===== src/rtl/sd_card_cmd_responder.sv =====
// rtl/sd_card_cmd_responder.sv - card-side SD CMD line: frame receive/CRC7 check and R1/R2 response drive
module sd_card_cmd_responder #(
    parameter int NCR_CYCLES   = 2,
    parameter int RESP_TIMEOUT = 64
) (
    input  logic         clk_SD,
    input  logic         reset_SD,
    input  logic         CMD_PIN_IN,
    output logic         CMD_PIN_OUT,
    output logic         io_enable_cmd,
    output logic         cmd_valid,
    output logic         cmd_error,
    output logic [5:0]   cmd_index,
    output logic [31:0]  cmd_argument,
    input  logic         resp_req,
    input  logic [1:0]   resp_type,
    input  logic [31:0]  resp_arg,
    input  logic [127:0] resp_long,
    output logic         busy,
    output logic         resp_done
);

    typedef enum logic [2:0] {S_IDLE, S_RX, S_CHECK, S_WAIT_RESP, S_NCR, S_TX} state_t;

    localparam logic [7:0] NCR_LAST = 8'(NCR_CYCLES - 1);
    localparam logic [7:0] TO_LAST  = 8'(RESP_TIMEOUT - 1);

    state_t         state;
    logic [46:0]    rx_sreg;
    logic [6:0]     crc;
    logic [7:0]     cnt;
    logic [135:0]   tx_sreg;
    logic [7:0]     tx_cnt;
    logic [7:0]     tx_len;
    logic           tx_short;

    function automatic logic [6:0] crc7_step(input logic [6:0] c, input logic b);
        logic fb;
        fb = b ^ c[6];
        crc7_step = {c[5:0], 1'b0} ^ {3'b000, fb, 2'b00, fb};
    endfunction

    logic frame_ok;
    logic tx_in_crc;
    logic tx_last;
    logic tx_bit;
    logic emit;

    // The start bit is implicit (it is what got us out of IDLE), so rx_sreg holds bits 46..0.
    assign frame_ok  = rx_sreg[46] && rx_sreg[0] && (rx_sreg[7:1] == crc);
    assign tx_in_crc = tx_short && (tx_cnt >= 8'd40) && (tx_cnt <= 8'd46);
    assign tx_last   = (tx_cnt == tx_len - 8'd1);
    assign tx_bit    = tx_last ? 1'b1 : (tx_in_crc ? crc[6] : tx_sreg[135]);
    assign emit      = (state == S_NCR && cnt == NCR_LAST) || (state == S_TX && tx_cnt != tx_len);

    always_ff @(posedge clk_SD) begin
        if (reset_SD) begin
            state         <= S_IDLE;
            CMD_PIN_OUT   <= 1'b1;
            io_enable_cmd <= 1'b0;
            cmd_valid     <= 1'b0;
            cmd_error     <= 1'b0;
            resp_done     <= 1'b0;
            busy          <= 1'b0;
            cmd_index     <= 6'd0;
            cmd_argument  <= 32'd0;
            rx_sreg       <= 47'd0;
            crc           <= 7'd0;
            cnt           <= 8'd0;
            tx_sreg       <= 136'd0;
            tx_cnt        <= 8'd0;
            tx_len        <= 8'd0;
            tx_short      <= 1'b0;
        end else begin
            cmd_valid <= 1'b0;
            cmd_error <= 1'b0;
            resp_done <= 1'b0;
            case (state)
                S_IDLE: begin
                    if (!CMD_PIN_IN) begin
                        state   <= S_RX;
                        busy    <= 1'b1;
                        rx_sreg <= 47'd0;
                        crc     <= 7'd0;
                        cnt     <= 8'd1;
                    end
                end
                S_RX: begin
                    rx_sreg <= {rx_sreg[45:0], CMD_PIN_IN};
                    if (cnt <= 8'd39)
                        crc <= crc7_step(crc, CMD_PIN_IN);
                    if (cnt == 8'd47)
                        state <= S_CHECK;
                    else
                        cnt <= cnt + 8'd1;
                end
                S_CHECK: begin
                    cnt <= 8'd0;
                    if (frame_ok) begin
                        cmd_valid    <= 1'b1;
                        cmd_index    <= rx_sreg[45:40];
                        cmd_argument <= rx_sreg[39:8];
                        state        <= S_WAIT_RESP;
                    end else begin
                        cmd_error <= 1'b1;
                        state     <= S_IDLE;
                        busy      <= 1'b0;
                    end
                end
                S_WAIT_RESP: begin
                    if (resp_req) begin
                        crc    <= 7'd0;
                        cnt    <= 8'd0;
                        tx_cnt <= 8'd0;
                        case (resp_type)
                            2'b01: begin
                                tx_short <= 1'b1;
                                tx_len   <= 8'd48;
                                tx_sreg  <= {2'b00, cmd_index, resp_arg, 8'h00, 88'd0};
                                state    <= S_NCR;
                            end
                            2'b10: begin
                                tx_short <= 1'b0;
                                tx_len   <= 8'd136;
                                tx_sreg  <= {2'b00, 6'h3F, resp_long};
                                state    <= S_NCR;
                            end
                            default: begin
                                resp_done <= 1'b1;
                                state     <= S_IDLE;
                                busy      <= 1'b0;
                            end
                        endcase
                    end else if (cnt == TO_LAST) begin
                        state <= S_IDLE;
                        busy  <= 1'b0;
                    end else begin
                        cnt <= cnt + 8'd1;
                    end
                end
                S_NCR: begin
                    if (!emit)
                        cnt <= cnt + 8'd1;
                end
                S_TX: begin
                    if (tx_cnt == tx_len) begin
                        io_enable_cmd <= 1'b0;
                        CMD_PIN_OUT   <= 1'b1;
                        resp_done     <= 1'b1;
                        state         <= S_IDLE;
                        busy          <= 1'b0;
                    end
                end
                default: begin
                    state <= S_IDLE;
                    busy  <= 1'b0;
                end
            endcase
            // The CRC register is reused: fed by the first 40 response bits, then shifted out.
            if (emit) begin
                state         <= S_TX;
                io_enable_cmd <= 1'b1;
                CMD_PIN_OUT   <= tx_bit;
                tx_sreg       <= {tx_sreg[134:0], 1'b0};
                tx_cnt        <= tx_cnt + 8'd1;
                if (tx_in_crc)
                    crc <= {crc[5:0], 1'b0};
                else if (tx_short && tx_cnt < 8'd40)
                    crc <= crc7_step(crc, tx_bit);
            end
        end
    end

endmodule


===== config.mk =====
export PLATFORM = asap7
export DESIGN_NAME = sd_card_cmd_responder
export DESIGN_NICKNAME = d
export VERILOG_FILES = /design/src/rtl/sd_card_cmd_responder.sv
export SDC_FILE = /design/constraint.sdc
export NUM_CORES = 1
export LEC_CHECK = 0
export ABC_AREA = 1
export BUFFER_PORTS_ARGS = -buffer_cell BUFx2_ASAP7_75t_R
export CORE_MARGIN = 0.5
export CORE_UTILIZATION = 59
export CORNER = WC
export DETAILED_ROUTE_END_ITERATION = 6
export PLACE_DENSITY = 0.83
export RECOVER_POWER = 100
export SYNTH_ARGS = -nofsm -noshare
export SYNTH_HDL_FRONTEND = slang
export SYNTH_SLANG_ARGS = --single-unit

===== constraint.sdc =====
# times in ps, capacitances in fF
create_clock -name clk_SD -period 660 [get_ports clk_SD]
set_input_delay 33 -clock clk_SD [delete_from_list [all_inputs] [get_ports clk_SD]]
set_output_delay 33 -clock clk_SD [all_outputs]
set_load 1 [all_outputs]

### Word-level counts from Yosys, hierarchy flattened

Cells that the tools add are included.

| word-level totals | value |
|---|---|
| register bits | 262 |
| bits of input ports | 166 |
| logic and storage cells | 144 |

| operators by class | value |
|---|---|
| add/subtract/negate cells | 3 |
| $lt $le $gt $ge | 4 |
| equality and inequality tests | 28 |
| multiplexer cells | 53 |
| bitwise logic cells | 7 |
| reduce and logical (&&, ||, !) cells | 31 |

Operators with widths:

| kind | count |
|---|---|
| 136-bit two-way mux | 3 |
| 136-bit one-hot mux with 2 select lines | 1 |
| 47-bit one-hot mux with 2 select lines | 1 |
| 8-bit two-way mux | 8 |
| 47-bit two-way mux | 1 |
| 7-bit two-way mux | 6 |
| 8-bit one-hot mux with 5 select lines | 1 |
| 3-bit two-way mux | 7 |
| 7-bit one-hot mux with 3 select lines | 1 |
| 1-bit two-way mux | 18 |
| 3-bit one-hot mux with 6 select lines | 1 |
| 8-bit by 1-bit adder with 8-bit output, second input constant | 2 |
| 8-bit by 6-bit == test with 1-bit output, second input constant | 2 |
| 8-bit == test | 2 |
| 8-bit by 6-bit <= comparator with 1-bit output, second input constant | 2 |
| 8-bit one-hot mux with 2 select lines | 1 |
| 3-bit inequality test, second input constant | 5 |
| 5-bit AND reduction | 3 |
| 7-bit by 4-bit XOR with 7-bit output | 2 |
| 2-bit inequality test, second input constant | 6 |
| 2-bit nonzero test | 6 |
| 8-bit by 1-bit == test with 1-bit output, second input constant | 1 |
| 8-bit by 6-bit greater-or-equal comparator with 1-bit output, second input constant | 1 |
| 8-bit by 6-bit < comparator with 1-bit output, second input constant | 1 |
| 25 further kinds | 44 |

### Depth between registers and ports, before layout

Gate-level depths: netlist (run 1).

| logic depth | value |
|---|---|
| word-level depth | 10 |
| depth in mapped cells | 12 |

### Worst setup path after synthesis (run 1)

No wires, ideal clock.

| path | value |
|---|---|
| kind | flip-flop to flip-flop |
| start | reg cnt[1] |
| end | reg tx_sreg[42] |
| setup time | 29.9 ps |
| arrival time | 445.3 ps |
| data required time | 630.1 ps |
| slack | 184.8 ps |
| stages on the path, launching flop included | 12 |
| path through | DFFHQNx1 -> INVx1 -> NOR2x1 -> AND3x1 -> AND3x1 -> BUFx2 -> NOR2x2 -> INVx2 -> BUFx6f -> BUFx3 -> AOI22x1 -> AOI21x1 |

| on the way | value |
|---|---|
| cells in the longest elaborated chain, start to end | 5 |
| elaborated cells on any way between the ends | 8 |
| those cells by class | 1 x eq/ne; 1 x mux; 6 x reduce/logical |

RTL lines:

| item | RTL line | RTL |
|---|---|---|
| from (decl) | 31 | `logic [7:0] cnt;` |
| from (signal assigned) | 95 | `cnt <= cnt + 8'd1;` |
| from (signal assigned) | 138 | `cnt <= cnt + 8'd1;` |
| from (signal assigned) | 143 | `cnt <= cnt + 8'd1;` |
| 8-bit by 1-bit == test with 1-bit output (*) | 54 | `assign emit = (state == S_NCR && cnt == NCR_LAST) \|\| (state == S_TX && tx_cnt != tx_len);` |
| 1-bit logical AND (*) | 54 |  |
| 1-bit logical OR (*) | 54 |  |
| 3-bit nonzero test (no line) or 2-bit nonzero test (tied branches) | -- |  |
| 3-bit AND reduction (no line) | -- |  |
| to (signal assigned) | 119 | `tx_sreg <= {2'b00, cmd_index, resp_arg, 8'h00, 88'd0};` |
| to (signal assigned) | 125 | `tx_sreg <= {2'b00, 6'h3F, resp_long};` |
| to (signal assigned) | 164 | `tx_sreg <= {tx_sreg[134:0], 1'b0};` |
| to (decl) | 32 | `logic [135:0] tx_sreg;` |

Every way passes the cells marked *; elsewhere a longest branch is shown, timed or not.
A chain may end at the register's enable or synchronous reset.

### Worst setup path in the final report (run 1)

| path | value |
|---|---|
| start | reg state[2] |
| end | reg tx_sreg[28] |

| on the way | value |
|---|---|
| cells in the longest elaborated chain, start to end | 5 |
| elaborated cells on any way between the ends | 11 |
| those cells by class | 3 x eq/ne; 1 x mux; 7 x reduce/logical |

RTL lines:

| item | RTL line | RTL |
|---|---|---|
| from (decl) | 28 | `state_t state;` |
| from (signal assigned) | 58 | `state <= S_IDLE;` |
| from (signal assigned) | 81 | `state <= S_RX;` |
| from (signal assigned) | 93 | `state <= S_CHECK;` |
| 3-bit == test | 54 |  |
| 1-bit logical AND | 54 |  |
| 1-bit logical OR | 54 |  |
| 3-bit nonzero test (no line) or 2-bit nonzero test (tied branches) | -- |  |
| 3-bit AND reduction (no line) | -- |  |

Parallel ways exist; a longest one is shown, timed or not.

==> results.toml, run 1 <==
[finish]
layout_common_cells = "726 x BUFx2, 255 x DFFHQNx1, 238 x INVx1"
layout.nets = 2360
synthToLayoutAreaGrowth_pct = 28.24
final_layout_size_suffix_gt1_frac = 0.4178
n_antenna_cell = 0
final_util = 0.7664
final_common_cell = "BUFx2"

[die]
fp.dieW_um = 19.23
rows = 67
start_util = 0.5976
die_area_sq_um = 369.9
die_h_um = 19.23
coreArea_sq_um = 328.2
ios = 210

[outcome]
status = "finished clean"

[power]
comb_power_share = 0.167
swShare = 0.2668
cellLeakagePower_nw = 3436
power.switching_mw = 0.2111
p_clk_frac = 0.362
pwr-share-seq = 0.471
power_density_nw_per_um2 = 3144
ir_worst_vdd_mv = 1.443
intPower_mw = 0.5765

[logic_synthesis]
syn_inst = 1554
avgSynthCellArea_sq_um = 0.1262
synth.yosys.seq_area_share = 0.3791
synth_nets = 1720
ys_ff_latch = 255
synthArstFlopShare = 0
syn-cell-area_sq_um = 196.2
yosys_warnings = 1
synth.distinct_cells = 33
synth-main-ff-cell = "DFFHQNx1"

[global_routing]
grt_overflow = 0
grt_pass1_wl_um = 7128
grt_pass1_vias = 15520
gr-usage-all-layers = 0.1439
grt_start_max_net_pins = 61

[clock_network]
clockBufferDepth = 3
clkSinkCount = 255
cts_inserted_buffers = 31
htree_levels = 1
clock-root-buffer = "BUFx4"
path_clk_slew_ps = 26
clock_latency_ps = 152
cts_tree = "done"
postCtsSetupRepairBufs = 0

[timing]
holdWs_ps = 14.07
fin_crit_sh = 0.9608
rsz0062_at_grt = "no"
final_hold_viol_count = 0
fin_crit_ps = 634.1
finClkSkew_ps = 14.27
setup_tns_ps = 0
slew_violations = 0
finalSetupViolations = 0
max_freq_mhz = 1577
max-slew-margin-rel = 0.1187
worst_slew_pin_slew_ps = 282.0

[detailed_routing]
via_per_inst = 7.116
drt-initial-drc-count = 406
routed_wl_um = 4766
drtPass1Iterations = 4
vias = 16710
drtAntennaViolNets = 0
wire_per_inst_um = 2.030
drc = 0

[setup_path]
slowest_delay_ps = 105
crit_slowest_cell = "DFFHQNx1"
crit_family = "buffers and inverters"
crit_path_end_kind = "flip-flop"
worstSetupPathType = "flip-flop to flip-flop"
startpoint_type = "flip-flop"
path_cells = "INVx1, AND3x1, INVx1, AOI21x1, NOR2x2, INVx6, BUFx5, AOI22x1, BUFx2, AOI21x1, BUFx2"
path_buf_inv = 6
arrival_ps = 761
critical_path_required_ps = 787
cp_max_fo = 42

[place]
hpwl_um = 2394
port_buffers = 209
gp_congestion = 0.5713

[flow_run]
cap_violations = 0

[hold_path]
hold_class = "input port to flip-flop"
synth_stat cells, drive strengths merged, types with 6 or more instances:
cell type,number,area (sq um)
AO21,21,1.837
AO32,46,5.365
OR3,82,7.173
NOR2,78,6.882
AOI21,200,23.33
OA21,22,2.245
OA211,34,3.966
BUF,127,10.47
AOI22,100,14.58
NAND3,11,1.764
DFFHQN,255,74.36
AND3,20,1.764
NAND2,129,11.28
XOR2,6,0.9623
OAI21,101,11.78
INV,243,10.72
AND2,64,5.657
cell type report:
class / instances / area [sq um]
well taps: 134 / 3.907
flip-flops and latches: 255 / 74.36
fillers: 1332 / 76.66
clock buffers: 51 / 7.188
clock inverters: 2 / 0.1895
multi-input cells: 929 / 100.6
inverters: 243 / 10.82
repair buffers: 734 / 54.49
cells by family after synthesis:
group,synth area share
buf+inv,0.1080
xor+xnor,0.007358
compound gates,0.3238
flops,0.3791
simple gates,0.1817
final timing paths:
| kind | startpoint | end | slack [ps] | cells past startpoint |
|---|---|---|---|---|
| worst min register to register | cmd_argument[29]$_SDFFE_PP0P_ | cmd_argument[29]$_SDFFE_PP0P_ | 78 | 1 |
| worst max register to register | state[2]$_SDFFE_PP0P_ | tx_sreg[28]$_SDFFE_PP0P_ | 26 | 11 |
| worst min-delay path | resp_long[82] | tx_sreg[82]$_SDFFE_PP0P_ | 14 | 7 |
| worst max-delay path | state[2]$_SDFFE_PP0P_ | tx_sreg[28]$_SDFFE_PP0P_ | 26 | 11 |
per-layer routing:
metal | up-vias | wire length [um] | GRT usage | share of wire
M1 | 6469 | - | - | -
M2 | 8895 | 1542 | 0.3124 | 0.32
M3 | 1138 | 2574 | 0.3243 | 0.54
M4 | 202 | 473 | 0.02456 | 0.099
M5 | 2 | 172 | 0.03145 | 0.036
M6 | 2 | 0 | 0 | 0
M7 | - | 3 | 0.0009191 | 0.00063
metrics by stage:
stage               total power [mW]  instance area (sq um)  cells  setup slack, ps
floorplan                     0.4717                  196.2   1554            184.8
detailed placement            0.4910                  208.5   1804            57.07
global route                  0.8096                  251.6   2348            1.019
finish                        0.7910                  251.6   2348            25.87
global placement              0.4901                  208.5   1804            67.33
CTS                           0.7773                  243.0   2229            26.87
flip-flops by register name, summed over array words and instances (netlist names):
name / count
cnt: 8
busy: 1
crc: 7
cmd_valid: 1
cmd_argument: 32
tx_cnt: 8
cmd_error: 1
resp_done: 1
tx_len: 2
rx_sreg: 47
io_enable_cmd: 1
CMD_PIN_OUT: 1
state: 3
cmd_index: 6
tx_sreg: 136
what timing repair did:
action	CTS	global route
hold buffers	372	119
endpoints found under the setup margin	0	31
resized for setup	0	1
endpoints found under the hold margin	135	78
power groups by stage:
stage	clock, mW	sequential [mW]	combinational [mW]
CTS	0.283	0.372	0.122
global route	0.299	0.372	0.139
global placement	0	0.385	0.105
detailed placement	0	0.385	0.106
finish	0.286	0.372	0.132
floorplan	0	0.384	0.0876
worst register-to-register path: stages (launching register included):
cell and delay (ps):
DFFHQNx1 105, INVx1 47, AND3x1 58, INVx1 27, AOI21x1 48, NOR2x2 46
INVx6 57, BUFx5 98, AOI22x1 25, BUFx2 41, AOI21x1 20, BUFx2 41
No activity file was read; power rests on OpenSTA's default activity.
==> run 2: changes to the inputs <==
--- a/config.mk
+++ b/config.mk
@@ -8,11 +8,10 @@
 export ABC_AREA = 1
 export BUFFER_PORTS_ARGS = -buffer_cell BUFx2_ASAP7_75t_R
 export CORE_MARGIN = 0.5
-export CORE_UTILIZATION = 59
+export CORE_UTILIZATION = 63
 export CORNER = WC
 export DETAILED_ROUTE_END_ITERATION = 6
-export PLACE_DENSITY = 0.83
-export RECOVER_POWER = 100
+export PLACE_DENSITY = 0.88
 export SYNTH_ARGS = -nofsm -noshare
 export SYNTH_HDL_FRONTEND = slang
 export SYNTH_SLANG_ARGS = --single-unit
==> constraint.sdc (replaced) <==
# times in ps, capacitances in fF
create_clock -name clk_SD -period 730 [get_ports clk_SD]
set_input_delay 36.5 -clock clk_SD [delete_from_list [all_inputs] [get_ports clk_SD]]
set_output_delay 36.5 -clock clk_SD [all_outputs]
set_load 1 [all_outputs]
==> run 2 against run 1 <==
Compared with the run above: first-iteration DRC count increased by 18%; core utilization increased by 4.5 points; global-route usage increased by 1.3 points; final area decreased by 0.30%; largest power group unchanged.
==> results.toml, run 2 (synthesized netlist as in run 1, its figures left out) <==
[timing]
worst_slew_pin_slew_ps = 264.0
final_hold_viol_count = 0
max_freq_mhz = 1459
rsz0062_at_grt = "no"
finClkSkew_ps = 12.58
fin_crit_ps = 685.6
holdWs_ps = 6.809
max-slew-margin-rel = 0.1749
finalSetupViolations = 0
setup_tns_ps = 0
fin_crit_sh = 0.9391
slew_violations = 0

[setup_path]
arrival_ps = 817
cp_max_fo = 40
critical_path_required_ps = 861
worstSetupPathType = "flip-flop to flip-flop"
startpoint_type = "flip-flop"
crit_path_end_kind = "flip-flop"

[detailed_routing]
drtAntennaViolNets = 0
drt-initial-drc-count = 480
via_per_inst = 7.363
vias = 17190
wl_m2_um = 1565
drtPass1Iterations = 4
routed_wl_um = 5147
wl_m4_um = 560
dr_wl_m3_um = 2796
drc = 0
wire_per_inst_um = 2.205

[power]
p_clk_frac = 0.369
pwr-share-seq = 0.465
comb_power_share = 0.166
swShare = 0.2655
power_density_nw_per_um2 = 2887
cellLeakagePower_nw = 3424
ir_worst_vdd_mv = 1.428
intPower_mw = 0.5284
power.switching_mw = 0.1922

[hold_path]
hold_class = "input port to flip-flop"

[clock_network]
htree_levels = 1
cts_inserted_buffers = 31
cts_tree = "done"
clock_latency_ps = 151
clkSinkCount = 255
path_clk_slew_ps = 25
clock-root-buffer = "BUFx4"
clockBufferDepth = 3
cts_resized = 0
postCtsSetupRepairBufs = 0

[die]
fp.dieW_um = 18.65
rows = 65
die_area_sq_um = 347.6
start_util = 0.6349
coreArea_sq_um = 309.0
die_h_um = 18.65
ios = 210

[finish]
final_common_cell = "BUFx2"
layout.nets = 2348
regArea_sq_um = 74.36
top_regs = "tx_sreg x136, rx_sreg x47, cmd_argument x32"
n_antenna_cell = 0
regMostFlops = "tx_sreg"
largest_register_ffs = 136
final_layout_size_suffix_gt1_frac = 0.4156
layout_common_cells = "714 x BUFx2, 255 x DFFHQNx1, 237 x INVx1"
n_fill_cell = 1217
multi_input_area_sq_um = 100.6
synthToLayoutAreaGrowth_pct = 27.86

[place]
port_buffers = 209
gp_congestion = 0.5628
hpwl_um = 2326

[flow_run]
cap_violations = 0

[outcome]
status = "finished clean"

[global_routing]
grt_pass1_wl_um = 7214
grt_pass1_vias = 15590
grt_overflow = 0
grt_start_max_net_pins = 72
gr-usage-all-layers = 0.1566
## run 2: area by class of cell
cell class | instances | share of cell area
clock inverters | 1 | 0.0002907
flip-flops and latches | 255 | 0.2965
multi-input cells | 929 | 0.4012
repair buffers | 722 | 0.2133
clock buffers | 54 | 0.03040
well taps | 130 | 0.01511
inverters | 243 | 0.04319
## run 2: layer usage
layer | track usage | share of wire
M2 | 0.3340 | 0.30
M3 | 0.3507 | 0.54
M7 | 0 | 0.0023
M6 | 0 | 0.00058
M5 | 0.04266 | 0.040
M4 | 0.02765 | 0.11
## run 2: repair_timing
item	4_1_cts	5_1_grt
endpoints found under the setup margin	0	0
endpoints found under the hold margin	141	86
hold buffers	372	114
## run 2: final timing paths
check	startpoint	to	slack (ps)	cells past startpoint
worst max-delay path	tx_cnt[5]$_SDFFE_PP0P_	tx_sreg[58]$_SDFFE_PP0P_	44	12
worst min-delay path	resp_long[99]	tx_sreg[99]$_SDFFE_PP0P_	7	5
worst max register to register	tx_cnt[5]$_SDFFE_PP0P_	tx_sreg[58]$_SDFFE_PP0P_	44	12
worst min register to register	cmd_argument[27]$_SDFFE_PP0P_	cmd_argument[27]$_SDFFE_PP0P_	79	1
## run 2: power by group through the flow
stage	combinational [mW]	clock, mW	sequential (mW)
6_report	0.120	0.267	0.337
5_1_grt	0.125	0.277	0.337
4_1_cts	0.110	0.263	0.337
3_5_place_dp	0.0956	0	0.348
3_3_place_gp	0.0948	0	0.348
2_1_floorplan	0.0793	0	0.347
## run 2: through the flow
stage	util	area [sq um]	setup WS, ps	power (mW)	std cells
5_1_grt	0.8118	250.8	30.77	0.7387	2334
2_1_floorplan	-	196.2	254.8	0.4267	1554
3_3_place_gp	0.6722	207.7	113.9	0.4428	1793
3_5_place_dp	0.6722	207.7	101.9	0.4437	1793
4_1_cts	0.7849	242.5	82.65	0.7106	2220
6_report	0.8118	250.8	44.44	0.7240	2334
## run 2: worst max-delay path, stage by stage, from the launching register on
cell      delay, ps
DFFHQNx1        136
INVx2            43
AOI21x1          31
INVx1            19
AND3x2           32
AOI21x1          44
NOR2x2           46
INVx6            60
BUFx3            97
AOI22x1          38
BUFx2            43
AOI21x1          18
BUFx2            38
==> run 3: changes to the inputs <==
--- a/config.mk
+++ b/config.mk
@@ -11,6 +11,7 @@
 export CORE_UTILIZATION = 63
 export CORNER = WC
 export DETAILED_ROUTE_END_ITERATION = 6
+export GPL_TIMING_DRIVEN = 0
 export PLACE_DENSITY = 0.88
 export SYNTH_ARGS = -nofsm -noshare
 export SYNTH_HDL_FRONTEND = slang
==> run 3 against run 2 <==
Compared with the run above: final area up 2.7%; largest cell class unchanged; clock skew up 3.8 ps; final cell count up 3.8%; fmax up 8.2%; setup slack better by 52 ps; critical path type unchanged; die area unchanged.
==> results.toml, run 3 (synthesized netlist as in run 1, its figures left out) <==
[outcome]
status = "finished clean"

[detailed_routing]
drt-initial-drc-count = 347
wl_m2_um = 1661
wire_per_inst_um = 2.293
drtAntennaViolNets = 0
drtPass1Iterations = 4
via_per_inst = 7.381
drc = 0
dr_wl_m3_um = 2925
vias = 17880
wl_m4_um = 604
routed_wl_um = 5554

[global_routing]
grt_pass1_vias = 16380
grt_overflow = 0
grt_start_max_net_pins = 15
gr-usage-all-layers = 0.1736
grt_pass1_wl_um = 7879

[finish]
layout_common_cells = "783 x BUFx2, 255 x DFFHQNx1, 239 x INVx1"
final_util = 0.8340
layout.nets = 2435
final_common_cell = "BUFx2"
synthToLayoutAreaGrowth_pct = 31.35
stdcell_count = 2422
top_regs = "tx_sreg x136, rx_sreg x47, cmd_argument x32"
largest_register_ffs = 136
regMostFlops = "tx_sreg"
n_fill_cell = 1184
n_antenna_cell = 0
final_layout_size_suffix_gt1_frac = 0.4372

[power]
cellLeakagePower_nw = 3576
ir_worst_vdd_mv = 1.411
power_density_nw_per_um2 = 2867
p_total_mw = 0.7387

[hold_path]
hold_class = "input port to flip-flop"
min_from = "reset_SD"

[clock_network]
path_clk_slew_ps = 25
cts_resized = 0
hold_buffers = 390
clkSinkCount = 255
cts_tree = "done"
postCtsSetupRepairBufs = 0
htree_levels = 1
clockBufferDepth = 3
cts_inserted_buffers = 30
clock-root-buffer = "BUFx4"
clock_latency_ps = 152

[timing]
worst_slew_pin_slew_ps = 136.7
finalWorstSetupSlack_ps = 96.28
setup_tns_ps = 0
max-slew-margin-rel = 0.5728
finClkSkew_ps = 16.39
fin_crit_ps = 633.7
slew_violations = 0
final_hold_viol_count = 0
rsz0062_at_grt = "no"
fin_crit_sh = 0.8681
max_freq_mhz = 1578
finalSetupViolations = 0

[die]
ios = 210
die_h_um = 18.65
rows = 65
fp.dieW_um = 18.65
coreArea_sq_um = 309.0
die_area_sq_um = 347.6
start_util = 0.6349

[place]
hpwl_um = 2737
dp_cells = 1892
dpl_worst_slack_ps = 182.8
port_buffers = 208
gp_congestion = 0.5622

[setup_path]
cp_max_fo = 10
critical_path_required_ps = 857
path_cells = "INVx1, AND3x1, INVx1, AOI21x1, NOR2x2, INVx2, BUFx6f, BUFx3, AOI22x1, BUFx2, AOI21x1, BUFx2"
crit_slowest_cell = "DFFHQNx1"
startpoint_type = "flip-flop"
arrival_ps = 761
crit_path_end_kind = "flip-flop"
slowest_delay_ps = 108
worstReg2RegStart = "state[2]$_SDFFE_PP0P_"
worstSetupPathType = "flip-flop to flip-flop"
startpoint = "state[2]$_SDFFE_PP0P_"

[flow_run]
cap_violations = 0
## run 3: final timing paths
| kind | endpoint | slack (ps) | depth (start not counted) |
|---|---|---|---|
| worst min-delay path | cmd_valid$_SDFF_PP0_ | 1 | 4 |
| worst max register to register | tx_sreg[48]$_SDFFE_PP0P_ | 96 | 12 |
| worst min register to register | cmd_index[1]$_SDFFE_PP0P_ | 78 | 1 |
| worst max-delay path | tx_sreg[48]$_SDFFE_PP0P_ | 96 | 12 |
## run 3: layout make-up
| cell class | count | area [sq um] | share of cell area |
|---|---|---|---|
| Buffer | 127 | 10.47 | 0.04063 |
| Tap cell | 130 | 3.791 | 0.01471 |
| Clock buffer | 55 | 7.917 | 0.03073 |
| Timing Repair Buffer | 683 | 49.79 | 0.1932 |
| Sequential cell | 255 | 74.36 | 0.2886 |
| Multi-Input combinational cell | 929 | 100.6 | 0.3905 |
| Inverter | 243 | 10.72 | 0.04159 |
## run 3: critical path: cells and delay by family, from the launching register on
kind / cells / cell delay [ps]
AND/OR/NAND/NOR: 2 / 108
flip-flops: 1 / 108
AO/OA/AOI/OAI: 3 / 99
buffers and inverters: 7 / 292
## run 3: report_power, final
group,total [mW],internal (mW),switching [mW],leakage [nW]
clock network,0.273,0.155,0.118,143
registers,0.336,0.332,0.00339,640
logic,0.129,0.0537,0.0725,2790
total,0.739,0.541,0.194,3580
## run 3: stage by stage
| step | cell area [sq um] | hold slack (ps) |
|---|---|---|
| finish | 257.7 | 1.118 |
| global route | 257.7 | -1.694 |
| CTS | 251.5 | -32.84 |
| detailed placement | 215.1 | 75.55 |
| global placement | 215.1 | 74.94 |
| floorplan | 196.2 | 46.75 |
## run 3: metal layers
layer / share of wire / GRT usage
M5: 0.064 / 0.05925
M7: 0.0011 / 0
M2: 0.30 / 0.3630
M6: 0.00018 / 0
M4: 0.11 / 0.03300
M3: 0.53 / 0.3841
